## config.mk

```make
export PLATFORM = asap7
export DESIGN_NAME = imem_loader
export DESIGN_NICKNAME = d
export VERILOG_FILES = /design/src/rtl/imem_loader_pkg.sv /design/src/rtl/imem_byte_packer.sv /design/src/rtl/imem_loader.sv
export SDC_FILE = /design/constraint.sdc
export NUM_CORES = 1
export LEC_CHECK = 0
export ABC_AREA = 1
export BUFFER_PORTS_ARGS = -buffer_cell BUFx2_ASAP7_75t_R
export CORE_MARGIN = 0.5
export CORE_UTILIZATION = 38
export CORNER = BC
export DETAILED_ROUTE_END_ITERATION = 7
export PLACE_DENSITY = 0.59
export SYNTH_ARGS = -nofsm -noshare
export SYNTH_HDL_FRONTEND = slang
export SYNTH_SLANG_ARGS = --single-unit
```

## constraint.sdc

```tcl
# times in ps, capacitances in fF
create_clock -name clk -period 250 [get_ports clk]
set_input_delay 50 -clock clk [delete_from_list [all_inputs] [get_ports clk]]
set_output_delay 50 -clock clk [all_outputs]
set_load 0.5 [all_outputs]
```

## src/rtl/imem_loader_pkg.sv

```systemverilog
// Shared definitions for the imem writer (loader) and the imem reader.
// The byte-lane mapping is big-endian: lane 0 is the first byte of a word.
package imem_loader_pkg;

    localparam int IMEM_ADDR_W      = 10;
    localparam int IMEM_DEPTH_WORDS = 1024;
    localparam int IMEM_CNT_W       = 16;

    // Lane 0 occupies [31:24], lane 3 occupies [7:0].
    localparam int         LANE0_LSB = 24;
    localparam logic [1:0] LANE_LAST = 2'd3;

    typedef enum logic [1:0] {
        ST_IDLE  = 2'd0,
        ST_ACCUM = 2'd1,
        ST_WRITE = 2'd2,
        ST_DONE  = 2'd3
    } loader_state_t;

    // Least-significant bit of a byte lane inside a 32-bit word.
    function automatic logic [4:0] lane_lsb(input logic [1:0] lane);
        return 5'(LANE0_LSB) - {lane, 3'b000};
    endfunction

endpackage

```

## src/rtl/imem_byte_packer.sv

```systemverilog
// Four-lane big-endian byte packer. Bytes fill lanes 0..3 in order;
// lanes not yet written stay zero, so a flushed partial word is zero-padded.
module imem_byte_packer
    import imem_loader_pkg::*;
(
    input  logic        clk,
    input  logic        resetB,
    input  logic        clear,
    input  logic        load,
    input  logic        last,
    input  logic [7:0]  byte_in,
    output logic [1:0]  byte_idx,
    output logic [31:0] word_next,
    output logic        word_full,
    output logic        flush
);

    logic [31:0] pack;

    // Word as it will look once the incoming byte is placed in its lane.
    always_comb begin
        word_next = pack;
        word_next[lane_lsb(byte_idx) +: 8] = byte_in;
    end

    assign word_full = load && (byte_idx == LANE_LAST);
    assign flush     = load && last;

    // Lane register and lane pointer; clear wins over a concurrent load.
    always_ff @(posedge clk or negedge resetB) begin
        if (!resetB) begin
            pack     <= '0;
            byte_idx <= '0;
        end else if (clear) begin
            pack     <= '0;
            byte_idx <= '0;
        end else if (load) begin
            pack     <= word_next;
            byte_idx <= byte_idx + 2'd1;
        end
    end

endmodule

```

## src/rtl/imem_loader.sv

```systemverilog
// Writer side of the instruction memory: packs a host byte stream into
// big-endian 32-bit words and writes them to imem from word address 0.
//
// state    | meaning
// ---------+----------------------------------------------------------
// ST_IDLE  | waiting for load_start, host_byte_ready low
// ST_ACCUM | accepting host bytes into the packer
// ST_WRITE | single cycle with ceb/web low, word captured on next edge
// ST_DONE  | load finished, expected_bytes/load_done published
module imem_loader
    import imem_loader_pkg::*;
#(
    parameter int ADDR_W      = IMEM_ADDR_W,
    parameter int DEPTH_WORDS = IMEM_DEPTH_WORDS,
    parameter int CNT_W       = IMEM_CNT_W
) (
    input  logic              clk,
    input  logic              resetB,
    input  logic              load_start,
    input  logic              host_byte_valid,
    input  logic [7:0]        host_byte,
    input  logic              host_last,
    output logic              host_byte_ready,
    output logic              imem_ceb,
    output logic              imem_web,
    output logic [ADDR_W-1:0] imem_addr,
    output logic [31:0]       imem_wdata,
    output logic [CNT_W-1:0]  expected_bytes,
    output logic              load_done,
    output logic              load_overflow
);

    localparam logic [CNT_W-1:0]  FULL_BYTES = CNT_W'(DEPTH_WORDS * 4);
    localparam logic [ADDR_W-1:0] LAST_ADDR  = ADDR_W'(DEPTH_WORDS - 1);

    loader_state_t    state;
    logic [CNT_W-1:0] byte_count;
    logic             last_seen;

    logic        xfer;
    logic        pack_clear;
    logic [1:0]  byte_idx;
    logic [31:0] word_next;
    logic        word_full;
    logic        flush;

    // A restart always beats a transfer in the same cycle.
    assign xfer       = host_byte_valid && host_byte_ready
                        && (state == ST_ACCUM) && !load_start;
    assign pack_clear = load_start || (state == ST_WRITE);

    imem_byte_packer u_packer (
        .clk       (clk),
        .resetB    (resetB),
        .clear     (pack_clear),
        .load      (xfer),
        .last      (host_last),
        .byte_in   (host_byte),
        .byte_idx  (byte_idx),
        .word_next (word_next),
        .word_full (word_full),
        .flush     (flush)
    );

    // Load sequencing FSM with registered imem, handshake and status outputs.
    always_ff @(posedge clk or negedge resetB) begin
        if (!resetB) begin
            state           <= ST_IDLE;
            byte_count      <= '0;
            last_seen       <= 1'b0;
            host_byte_ready <= 1'b0;
            imem_ceb        <= 1'b1;
            imem_web        <= 1'b1;
            imem_addr       <= '0;
            imem_wdata      <= '0;
            expected_bytes  <= '0;
            load_done       <= 1'b0;
            load_overflow   <= 1'b0;
        end else if (load_start) begin
            // Restart from any state; a pending partial word is dropped.
            state           <= ST_ACCUM;
            byte_count      <= '0;
            last_seen       <= 1'b0;
            host_byte_ready <= 1'b1;
            imem_ceb        <= 1'b1;
            imem_web        <= 1'b1;
            imem_addr       <= '0;
            expected_bytes  <= '0;
            load_done       <= 1'b0;
            load_overflow   <= 1'b0;
        end else begin
            case (state)
                ST_IDLE: begin
                    host_byte_ready <= 1'b0;
                end

                ST_ACCUM: begin
                    if (xfer) begin
                        byte_count <= byte_count + CNT_W'(1);
                        if (host_last) begin
                            last_seen <= 1'b1;
                        end
                        if (word_full || flush) begin
                            imem_wdata      <= word_next;
                            imem_ceb        <= 1'b0;
                            imem_web        <= 1'b0;
                            host_byte_ready <= 1'b0;
                            state           <= ST_WRITE;
                        end
                    end
                end

                ST_WRITE: begin
                    imem_ceb <= 1'b1;
                    imem_web <= 1'b1;
                    // The final word of a full image sits at LAST_ADDR; hold
                    // there rather than wrap back to 0.
                    if (imem_addr != LAST_ADDR) begin
                        imem_addr <= imem_addr + ADDR_W'(1);
                    end
                    if (last_seen || (byte_count == FULL_BYTES)) begin
                        state          <= ST_DONE;
                        expected_bytes <= byte_count;
                        load_done      <= 1'b1;
                        // Only reachable without last_seen when imem is full.
                        load_overflow  <= !last_seen;
                    end else begin
                        state           <= ST_ACCUM;
                        host_byte_ready <= 1'b1;
                    end
                end

                ST_DONE: begin
                    host_byte_ready <= 1'b0;
                end

                default: begin
                    state <= ST_IDLE;
                end
            endcase
        end
    end

endmodule
```

Word level (Yosys, flattened, before mapping)
Cells that the tools add are included.

storage, ports and cells
  flip-flop bits (word level) = 115
  bits of input ports = 13
  output and inout port bits = 63

operators by class
  $add $sub $neg = 5
  eq/ne operators = 9
  shift-type cells = 2
  multiplexer cells = 36
  bitwise logic cells = 1
  reduce and logical (&&, ||, !) cells = 27

operators with widths
  cell                                                                     count
  16-bit 2-to-1 mux                                                        6
  32-bit 2-to-1 mux                                                        2
  32-bit bitwise mux                                                       1
  8-bit by 7-bit variable shift with 32-bit output, first input constant   1
  8-bit by 7-bit variable part select with 32-bit output                   1
  10-bit 2-to-1 mux                                                        3
  16-bit by 1-bit adder with 16-bit output, second input constant          1
  16-bit by 13-bit equality test with 1-bit output, second input constant  1
  1-bit 2-to-1 mux                                                         15
  2-bit nonzero test                                                       7
  2-bit 2-to-1 mux                                                         6
  10-bit by 1-bit adder with 10-bit output, second input constant          1
  10-bit != test, second input constant                                    1
  3-bit AND reduction                                                      3
  5-bit negation with 7-bit output                                         1
  2-bit equality test, second input constant                               3
  3-bit by 2-bit != test with 1-bit output, second input constant          2
  2-bit AND reduction                                                      3
  1-bit logical AND                                                        5
  5-bit subtractor, first input constant                                   1
  2-bit case mux with 2 select lines                                       1
  4-bit AND reduction                                                      1
  1-bit logical OR                                                         3
  3-bit != test, second input constant                                     1
  9 further kinds                                                          10

Depth between registers and ports, before layout
Gate-level depths: netlist of the first run.

  word-level depth = 9
  gate-level depth with buffers = 9
  gate-level depth less buffers = 8

Modules after synthesis
Synthesis of the first run repeated with hierarchy kept, for this count alone.

unflattened totals
  cells, all modules = 735
  area, all modules = 101.521 sq um

by module, submodules not included
  module            times used  cells an instance  area each (sq um)  sequential area each (sq um)
  imem_loader       1           467                65.945             30.705
  imem_byte_packer  1           268                35.575             12.889

Worst setup path before layout of the first run
Ideal clock, no wire load.

  path kind = input -> register
  start point = input port load_start
  end point = register imem_wdata[26]
  library setup time = 14.7 ps
  data arrival time = 180.5 ps
  data required time = 235.3 ps
  path slack = 54.8 ps
  cell stages on the path = 8
  path buffers = 3
  path through = BUFx6f > OR3x1 > NOR2x2 > NAND2x1 > BUFx6f > BUFx6f > NAND2x1 > OA21x2

between the ends
  longest elaborated chain between the ends = 5

ends and longest elaborated chain
  element                                   line                                            RTL
  from (decl)                               imem_loader.sv:19                               input logic load_start,
  1-bit logical NOT                         imem_loader.sv:49                               && (state == ST_ACCUM) && !load_start;
  1-bit logical AND                         imem_loader.sv:49
  1-bit logical AND (on tied branches)      imem_byte_packer.sv:26, imem_byte_packer.sv:27
  1-bit logical OR                          imem_loader.sv:103                              if (word_full || flush) begin
  4-bit AND reduction (no source line) (*)  --
  to (signal assigned)                      imem_loader.sv:104                              imem_wdata <= word_next;
  to (decl)                                 imem_loader.sv:27                               output logic [31:0] imem_wdata,

Mark *: on every way between the ends. The rest lies on a longest branch, timed or not.
A chain may end at the register's enable or synchronous reset.

Final worst setup path of the first run
  start point = register byte_count[12]
  end point = register expected_bytes[11]

between the ends
  longest elaborated chain between the ends = 4

ends and longest elaborated chain
  element                                           line                RTL
  from (decl)                                       imem_loader.sv:37   logic [CNT_W-1:0] byte_count;
  from (signal assigned)                            imem_loader.sv:99   byte_count <= byte_count + CNT_W'(1);
  16-bit by 13-bit equality test with 1-bit output  imem_loader.sv:121  if (last_seen || (byte_count == FULL_BYTES)) begin
  1-bit logical OR                                  imem_loader.sv:121
  2-bit nonzero test (no source line)               --
  2-bit AND reduction (no source line)              --
  to (signal assigned)                              imem_loader.sv:123  expected_bytes <= byte_count;
  to (decl)                                         imem_loader.sv:28   output logic [CNT_W-1:0] expected_bytes,

Every way passes these cells.

==> results of run 1 <==
-- power groups by stage --
stage	Combinational (mW)	Clock (mW)	Sequential [mW]
2_1_floorplan	0.303	0	0.655
3_3_place_gp	0.421	0	0.662
3_5_place_dp	0.422	0	0.663
4_1_cts	0.423	0.835	0.653
5_1_grt	0.447	0.859	0.658
6_report	0.419	0.825	0.652
-- synth_stat cells, types with 7 or more instances --
library cell,count
INVx1,130
DFFASRHQNx1,115
NOR2x1,72
NAND2x1,67
AO21x1,56
OAI21x1,37
AO22x1,35
OA21x2,26
NAND3x1,21
BUFx2,20
AND3x1,17
AND2x2,8
AOI21x1,8
BUFx3,7
-- stage by stage --
step	instance area (um^2)	utilization
after floorplan	95.6	-
after global placement	103	0.435
after detailed placement	103	0.435
after CTS	108	0.457
after global routing	108	0.457
final	108	0.457
-- final timing paths --
kind / to
min in group clk: last_seen
max: expected_bytes[11]
max in group asynchronous: u_packer.pack[11]
max reg2reg: expected_bytes[11]
min reg2reg: expected_bytes[12]
min: imem_wdata[24]
-- sequential cells by signal, indices dropped and copies added (netlist names) --
signal,count
imem_wdata,32
u_packer.pack,32
byte_count,16
expected_bytes,16
imem_addr,10
state,2
u_packer.byte_idx,2
host_byte_ready,1
imem_web,1
last_seen,1
load_done,1
load_overflow,1
-- metal layers --
layer	GRT usage	vias up	wire length [um]
M6	0	0	0
M7	0	-	0
M1	-	2315	-
M4	0.0240	50	112
M5	0.0190	0	36
M2	0.189	3316	670
M3	0.165	240	845
-- final cells by class --
cell class,count,area [um^2],share of cell area
Clock buffer,22,4.36,0.0403
Clock inverter,9,0.816,0.00755
Inverter,135,6.01,0.0555
Multi-Input combinational cell,368,38.1,0.352
Sequential cell,115,43.6,0.403
Tap cell,114,3.32,0.0307
Tie cell,115,5.03,0.0465
Timing Repair Buffer,89,6.93,0.0640
-- cells by family after synthesis --
logic type / synth area share
AOI/OAI and AO/OA: 0.200
buffers and inverters: 0.0982
DFF: 0.481
other: 0.000483
and+or+nand+nor: 0.220
==> run_results.csv, run 1 <==
group,metric,value,unit
status,outcome,"complete, no violations",
drt,drtAntennaViolNets,0,
yosys,synthCells,651,
setup_path,arrival,255,ps
timing,fin_hold_ws,4.33,ps
yosys,synth_area_leaders,"DFFASRHQNx1, NOR2x1, NAND2x1",
timing,slew_viol_final,0,
setup_path,critical_path_class,"flop to flop",
setup_path,critical_path.top_delay_family,"simple AND/OR/NAND/NOR gates",
grt,grt_pass1_vias,5709,
place,dp_slack,33.4,ps
grt,grt_max_degree,39,
die,dieArea,270,um^2
setup_path,r2r_cells,8,
place,portBuffers,75,
power_and_ir_drop,p_switching,0.593,mW
die,start_util,0.383,
yosys,synth_area_leader_cell,"DFFASRHQNx1",
setup_path,cp_num_buf_inv,1,
grt,grt_pass1_wl,2780,um
finish,drive_gt1_frac,0.199,
setup_path,worstSetupStartpointType,"flop",
yosys,yosysTopAreaCellShare,0.481,
finish,syn_to_final_growth,19.4,%
clock_tree,cts_tree,"built",
setup_path,worstReg2RegStart,"byte_count[12]",
power_and_ir_drop,p_seq_frac,0.344,
grt,overflow,0,
timing,setup_viol_count_final,0,
power_and_ir_drop,p_int,1.30,mW
setup_path,critPathCaptureType,"flop",
die,fp.coreArea,237,um^2
place,place_hpwl,1190,um
power_and_ir_drop,p_comb_frac,0.221,
power_and_ir_drop,switching_share,0.313,
drt,drcViolationCount,0,
finish,final_cell_mix,"INVx1, DFFASRHQNx1, TIEHIx1",
setup_path,slowest_delay,52,ps
timing,finalHoldViolations,0,
place,globalplace.congestion,0.543,
timing,finalClockSkew,3.82,ps
power_and_ir_drop,p_clk_frac,0.435,
yosys,ys_seq_elements,115,
die,num_rows,57,
clock_tree,postCtsSetupRepairBufs,0,
clock_tree,insertion_delay,61,ps
timing,tightest_slew,114,ps
finish,fin_nets,854,
worst_hold_path,hp-class,"input pin to asynchronous set/reset pin",
finish,stdcell_count,967,
clock_tree,post_cts_resized,0,
timing,min_period,210,ps
yosys,seq_area_frac_synth,0.481,
setup_path,startpoint,"byte_count[12]",
yosys,synth.distinct_cells,29,
place,placedCellCount,935,
setup_path,rrSetupSlack,40,ps
job,cap_violations,0,
power_and_ir_drop,p_leak,49.6,nW
timing,rsz0062_at_grt,"false",
timing,fin_setup_tns,0,ps
yosys,syn-cell-area,90.6,um^2
clock_tree,clockRootBuffer,"BUFx4",
power_and_ir_drop,p_per_area,17500,nW/um^2
drt,viasPerCell,6.12,
yosys,async_reset_ff_frac,1.00,
die,die_y,16.4,um
clock_tree,htree_levels,4,
clock_tree,cts_buffers,17,
setup_path,path_depth,8,
yosys,synth_top_flop_cell,"DFFASRHQNx1",
timing,finalCritPeriodShare,0.842,
die,die_x,16.4,um
clock_tree,cts_sinks,115,
clock_tree,clkTransAtPathRegs,12,ps
drt,wl_per_cell,1.72,um
timing,relSlewSlack,0.642,
timing,finalWorstSetupSlack,39.5,ps
grt,grt.total_usage,0.0808,
power_and_ir_drop,vdd_ir_drop_max,6040,uV
setup_path,critPathSlowestCell,"DFFASRHQNx1",
finish,mostFrequentLayoutCell,"INVx1",
clock_tree,cts_hold_buf,1,
finish,final.fill_count,1239,
die,io_pins,76,
setup_path,crit_fanout,17,
drt,first_pass_iters,4,
clock_tree,cts_buffer_depth,2,
power_and_ir_drop,power,1.90,mW
drt,routed-via-count,5921,
drt,wirelength,1660,um
finish,antennaDiodeCount,0,
drt,drtIter0Drc,112,
yosys,avgSynthCellArea,0.139,um^2
setup_path,path_cells,"INVx1, NAND2x1, NOR2x1, NAND2x1, OAI21x1, NOR2x1, NOR2x2, OAI21x1",
timing,fmax,4750,MHz
yosys,yosysWarnings,1,
setup_path,cp_data_required_time,295,ps
Power figures use the tool's default switching activity.
==> run 2, diff against run 1 <==
--- a/config.mk
+++ b/config.mk
@@ -5,13 +5,13 @@
 export SDC_FILE = /design/constraint.sdc
 export NUM_CORES = 1
 export LEC_CHECK = 0
-export ABC_AREA = 1
+export ABC_AREA = 0
 export BUFFER_PORTS_ARGS = -buffer_cell BUFx2_ASAP7_75t_R
 export CORE_MARGIN = 0.5
 export CORE_UTILIZATION = 38
 export CORNER = BC
 export DETAILED_ROUTE_END_ITERATION = 7
-export PLACE_DENSITY = 0.59
+export PLACE_DENSITY = 0.6
 export SYNTH_ARGS = -nofsm -noshare
 export SYNTH_HDL_FRONTEND = slang
 export SYNTH_SLANG_ARGS = --single-unit
==> constraint.sdc (replaced) <==
# times in ps, capacitances in fF
create_clock -name clk -period 180 [get_ports clk]
set_input_delay 36 -clock clk [delete_from_list [all_inputs] [get_ports clk]]
set_output_delay 36 -clock clk [all_outputs]
set_load 0.5 [all_outputs]
==> run 2 against run 1 <==
Compared with the run above:
- the flow now finishes with violations (negative setup slack)
- critical endpoint is now imem_addr[5]
- via count grew 28%
- highest routed layer unchanged
- first-iteration DRC count is 110% higher
- clock power increased by 36%
- critical path type unchanged
- clock skew rose by 2.0 ps
- hold slack better by 3.0 ps
- synthesized area grew 6.2%
- maximum frequency increased by 16%
==> run_results.csv, run 2 <==
group,metric,value,unit
status,outcome,"finished with violations",
status,violations,"negative setup slack",
place,placed_cell_area,114,um^2
place,dp_slack,-4.05,ps
die,num_rows,58,
clock_tree,cts_buffer_depth,2,
grt,grt_pass1_wl,3370,um
finish,final.fill_count,1253,
setup_path,r2r_cells,6,
worst_hold_path,min_to,"state[1]",
timing,rsz0062_at_grt,"true",
setup_path,critPathCaptureType,"flop",
yosys,yosysTopAreaCellShare,0.453,
job,cap_violations,0,
drt,first_pass_iters,4,
clock_tree,insertion_delay,64,ps
finish,final_cell_mix,"DFFASRHQNx1, TIEHIx1, INVx1",
yosys,seq_area_frac_synth,0.453,
setup_path,worstSetupStartpointType,"flop",
finish,drive_gt1_frac,0.369,
timing,fmax,5510,MHz
worst_hold_path,hp-class,"input pin to flop",
die,die_x,16.9,um
setup_path,path_cells,"BUFx3, BUFx4f, OR4x1, OR4x1, NOR3x1, OA21x2",
die,io_pins,76,
die,die_y,16.9,um
power_and_ir_drop,p_leak,66.9,nW
setup_path,cp_num_buf_inv,2,
timing,relSlewSlack,0.784,
timing,min_period,181,ps
yosys,avgSynthCellArea,0.139,um^2
grt,grt.total_usage,0.0919,
grt,grt_max_degree,36,
power_and_ir_drop,vdd_ir_drop_max,8900,uV
timing,slew_viol_final,0,
worst_hold_path,min_from,"load_start",
timing,finalWorstSetupSlack,-1.47,ps
finish,syn_to_final_growth,29.1,%
place,globalplace.congestion,0.555,
yosys,synth_area_leader_cell,"DFFASRHQNx1",
place,place_hpwl,1440,um
setup_path,worstReg2RegStart,"imem_addr[0]",
setup_path,critical_path_class,"flop to flop",
clock_tree,htree_levels,4,
grt,overflow,0,
clock_tree,cts_sinks,115,
yosys,syn-cell-area,96.2,um^2
drt,drtIter0Drc,233,
finish,stdcell_area,124,um^2
setup_path,crit_fanout,4,
timing,setup_viol_count_final,6,
yosys,synth_top_flop_cell,"DFFASRHQNx1",
drt,drtAntennaViolNets,0,
setup_path,cp_data_required_time,227,ps
finish,fin_util,0.501,
clock_tree,clockRootBuffer,"BUFx4",
clock_tree,clkTransAtPathRegs,14,ps
clock_tree,cts_buffers,17,
timing,tightest_slew,69.1,ps
yosys,synth_area_leaders,"DFFASRHQNx1, OA21x2, AO21x1",
timing,finalHoldViolations,0,
grt,grt_pass1_vias,6727,
setup_path,r2r_end,"imem_addr[5]",
setup_path,arrival,229,ps
worst_hold_path,hold_depth,3,
yosys,synth.distinct_cells,32,
drt,wl_per_cell,1.95,um
power_and_ir_drop,p_per_area,21500,nW/um^2
drt,viasPerCell,6.92,
timing,finalCritPeriodShare,1.01,
die,dieArea,286,um^2
setup_path,rrSetupSlack,-1,ps
finish,antennaDiodeCount,0,
drt,drcViolationCount,0,
timing,finalClockSkew,5.86,ps
drt,wirelength,2130,um
die,fp.coreArea,248,um^2
finish,largest_registers,"imem_wdata: 32 flops, u_packer.pack: 32 flops",
finish,fin_nets,975,
yosys,synth.most_common_cell,"DFFASRHQNx1",
yosys,yosys-top-cells-count,"DFFASRHQNx1, INVx1, AO21x1",
clock_tree,cts_tree,"built",
drt,routed-via-count,7554,
yosys,ys_seq_elements,115,
yosys,yosysWarnings,1,
die,start_util,0.388,
setup_path,cpMostUsedCell,"OR4x1",
setup_path,critPathSlowestCell,"DFFASRHQNx1",
timing,fin_setup_tns,-4.38,ps
yosys,synthCells,692,
yosys,async_reset_ff_frac,1.00,
setup_path,slowest_delay,44,ps
place,portBuffers,75,
setup_path,critical_path.top_delay_family,"simple AND/OR/NAND/NOR gates",
run 2: cells by family after synthesis:
group | synth area share
AOI/OAI and AO/OA | 0.255
and+or+nand+nor | 0.192
buffers and inverters | 0.0991
DFF | 0.453
other | 0.000455
run 2: cell type report:
| class | count | area [um^2] | area share |
|---|---|---|---|
| timing repair buffer | 194 | 16.9 | 0.136 |
| clock inverter | 15 | 3.11 | 0.0250 |
| tie | 115 | 5.03 | 0.0405 |
| tap | 116 | 3.38 | 0.0272 |
| multi-input combinational | 405 | 43.7 | 0.352 |
| sequential | 115 | 43.6 | 0.351 |
| clock buffer | 17 | 3.37 | 0.0271 |
| inverter | 114 | 5.07 | 0.0408 |
run 2: routing by layer:
metal | vias up | GRT usage | wire length (um)
M7 | - | 0 | 0
M6 | 0 | 0 | 0
M5 | 0 | 0.0234 | 42
M4 | 63 | 0.0181 | 187
M3 | 456 | 0.184 | 1060
M2 | 4182 | 0.225 | 835
M1 | 2853 | - | -
run 2: what timing repair did:
action                                  CTS  global route
setup buffers                             7            12
gates cloned                              0             3
pin swaps                                 7            10
gates resized for setup                  10            16
endpoints found under the hold margin    46             1
hold buffers                             14             1
endpoints found under the setup margin   34            78
run 2: power by group:
| group | switching, mW | internal (mW) | leakage [nW] |
|---|---|---|---|
| combinational | 0.335 | 0.357 | 50.2 |
| clock | 0.528 | 0.596 | 4.52 |
| sequential | 0.0478 | 0.806 | 12.2 |
run 2: how the worst max path moves through the flow:
stage / from / to / slack (ps) / cells past startpoint
final: imem_addr[0] / imem_addr[5] / -1 / 6
after global routing: state[0] / imem_wdata[29] / -6 / 5
after CTS: imem_addr[0] / imem_addr[0] / -2 / 3
after detailed placement: load_start / byte_count[12] / -4 / 6
after global placement: load_start / byte_count[12] / -4 / 6
after floorplan: byte_count[10] / expected_bytes[10] / -19 / 7
run 2: metrics by stage:
step                hold slack, ps  std cells  power, mW
finish                        7.34       1091       2.67
floorplan                     10.2        806       1.32
global placement              38.6       1024       1.54
global route                  6.10       1091       2.76
CTS                           1.26       1076       2.67
detailed placement            38.5       1024       1.54
run 2: worst min-delay path: stages:
cell,delay (ps)
BUFx2,14
BUFx3,17
AOI221x1,10
==> run 3, diff against run 2 <==
--- a/config.mk
+++ b/config.mk
@@ -11,6 +11,7 @@
 export CORE_UTILIZATION = 38
 export CORNER = BC
 export DETAILED_ROUTE_END_ITERATION = 7
+export HOLD_SLACK_MARGIN = 8.0
 export PLACE_DENSITY = 0.6
 export SYNTH_ARGS = -nofsm -noshare
 export SYNTH_HDL_FRONTEND = slang
==> run 3 against run 2 <==
Compared with the run above:
- the flow still finishes with violations (negative setup slack)
- critical path depth unchanged
- clock power hardly changed
- via count is essentially flat
- utilization rose by 0.088 points
- cell area rose by 0.18%
- clock skew fell by 0.98 ps
- wire length increased by 0.56%
- sequential power is essentially flat
- worst setup slack better by 0.21 ps
- total power barely moved
- first-iteration DRC count down 3.0%
- sequential share of layout area decreased by 0.061 points
- largest power group unchanged
- highest routed layer unchanged
==> run_results.csv, run 3 (synthesized netlist as in run 2, its figures left out) <==
group,metric,value,unit
status,outcome,"finished with violations",
status,violations,"negative setup slack",
clock_tree,clockRootBuffer,"BUFx4",
drt,first_pass_iters,4,
timing,relSlewSlack,0.785,
setup_path,path_cells,"BUFx3, BUFx4f, OR4x1, OR4x1, NOR3x1, OA21x2",
setup_path,slowest_delay,44,ps
grt,grt_max_degree,36,
drt,wirelength,2140,um
finish,syn_to_final_growth,29.3,%
die,dieArea,286,um^2
setup_path,worstReg2RegStart,"imem_addr[0]",
clock_tree,cts_buffers,17,
place,dp_slack,-4.05,ps
setup_path,critical_path_class,"flop to flop",
clock_tree,cts_sinks,115,
grt,grt.total_usage,0.0920,
grt,grt_pass1_wl,3370,um
drt,wl_per_cell,1.96,um
place,globalplace.congestion,0.555,
die,die_y,16.9,um
timing,setup_viol_count_final,13,
drt,drtIter0Drc,226,
place,placedCellCount,1024,
die,start_util,0.388,
timing,min_period,181,ps
clock_tree,cts_buffer_depth,2,
setup_path,cp_num_buf_inv,2,
timing,fin_setup_tns,-7.50,ps
clock_tree,cts_tree,"built",
clock_tree,clkTransAtPathRegs,14,ps
die,io_pins,76,
die,num_rows,58,
die,fp.coreArea,248,um^2
finish,antennaDiodeCount,0,
finish,stdcell_count,1094,
drt,routed-via-count,7556,
worst_hold_path,hp-class,"input pin to flop",
job,cap_violations,0,
timing,finalHoldViolations,0,
finish,fin_nets,978,
grt,overflow,0,
finish,drive_gt1_frac,0.371,
grt,grt_pass1_vias,6718,
setup_path,startpoint,"imem_addr[0]",
timing,finalCritPeriodShare,1.01,
setup_path,crit_fanout,4,
worst_hold_path,min_from,"host_byte[6]",
clock_tree,insertion_delay,63,ps
place,placed_cell_area,114,um^2
setup_path,arrival,229,ps
setup_path,cp_data_required_time,227,ps
power_and_ir_drop,p_leak,67.0,nW
setup_path,critPathSlowestCell,"DFFASRHQNx1",
setup_path,critPathCaptureType,"flop",
timing,finalWorstSetupSlack,-1.27,ps
timing,rsz0062_at_grt,"true",
drt,drcViolationCount,0,
finish,fin_util,0.502,
timing,fmax,5520,MHz
clock_tree,htree_levels,4,
drt,viasPerCell,6.91,
place,place_hpwl,1440,um
timing,finalClockSkew,4.89,ps
place,portBuffers,75,
drt,drtAntennaViolNets,0,
finish,final_cell_mix,"DFFASRHQNx1, TIEHIx1, INVx1",
timing,tightest_slew,68.8,ps
setup_path,critical_path.top_delay_family,"simple AND/OR/NAND/NOR gates",
power_and_ir_drop,vdd_ir_drop_max,8910,uV
die,die_x,16.9,um
setup_path,worstSetupStartpointType,"flop",
timing,slew_viol_final,0,
finish,stdcell_area,124,um^2
finish,largest_registers,"imem_wdata: 32 flops, u_packer.pack: 32 flops",
setup_path,cpMostUsedCell,"OR4x1",
power_and_ir_drop,p_per_area,21500,nW/um^2
-- run 3: final cells by class --
type / count / area, um^2
clock buffers: 17 / 3.37
clock inverters: 15 / 3.11
fillers: 1249 / 123
inverters: 114 / 5.07
multi-input cells: 405 / 43.7
flip-flops and latches: 115 / 43.6
well taps: 116 / 3.38
tie cells: 115 / 5.03
repair buffers: 197 / 17.1
-- run 3: layer usage --
metal  share of wire  GRT usage  wire length (um)
M2              0.39      0.225               841
M3              0.50      0.184              1070
M4             0.086     0.0181               184
M5             0.020     0.0234                43
M6                 0          0                 0
M7                 0          0                 0
-- run 3: where the power goes --
part	internal (mW)	leakage [nW]	switching, mW	total (mW)
Sequential	0.806	12.2	0.0478	0.854
Combinational	0.358	50.3	0.336	0.694
Clock	0.596	4.52	0.529	1.12
Total	1.76	67.0	0.912	2.67
-- run 3: worst register-to-register path: stages, from the launching register on --
cell	delay, ps
DFFASRHQNx1	44
BUFx3	19
BUFx4f	15
OR4x1	28
OR4x1	33
NOR3x1	12
OA21x2	16
-- run 3: stage by stage --
step	power, mW	hold slack (ps)
2_1_floorplan	1.32	10.2
3_3_place_gp	1.54	38.6
3_5_place_dp	1.54	38.5
4_1_cts	2.67	9.11
5_1_grt	2.76	8.53
6_report	2.67	11.0
-- run 3: worst paths after layout --
path	slack (ps)	cells past startpoint	end
hold / removal	11	3	u_packer.pack[14]
setup / recovery	-1	6	imem_addr[5]
max in group asynchronous	118	4	imem_web
min in group asynchronous	14	4	expected_bytes[0]
hold reg to reg	39	1	imem_web
setup reg to reg	-1	6	imem_addr[5]
-- run 3: what timing repair did --
item                                   in CTS  in global routing
hold buffers                               15                  3
setup buffers                               7                 12
gates resized for setup                    10                 16
pin swaps                                   7                 10
gates cloned                                0                  3
endpoints found under the hold margin      50                  5
setup endpoints to repair                  34                 78
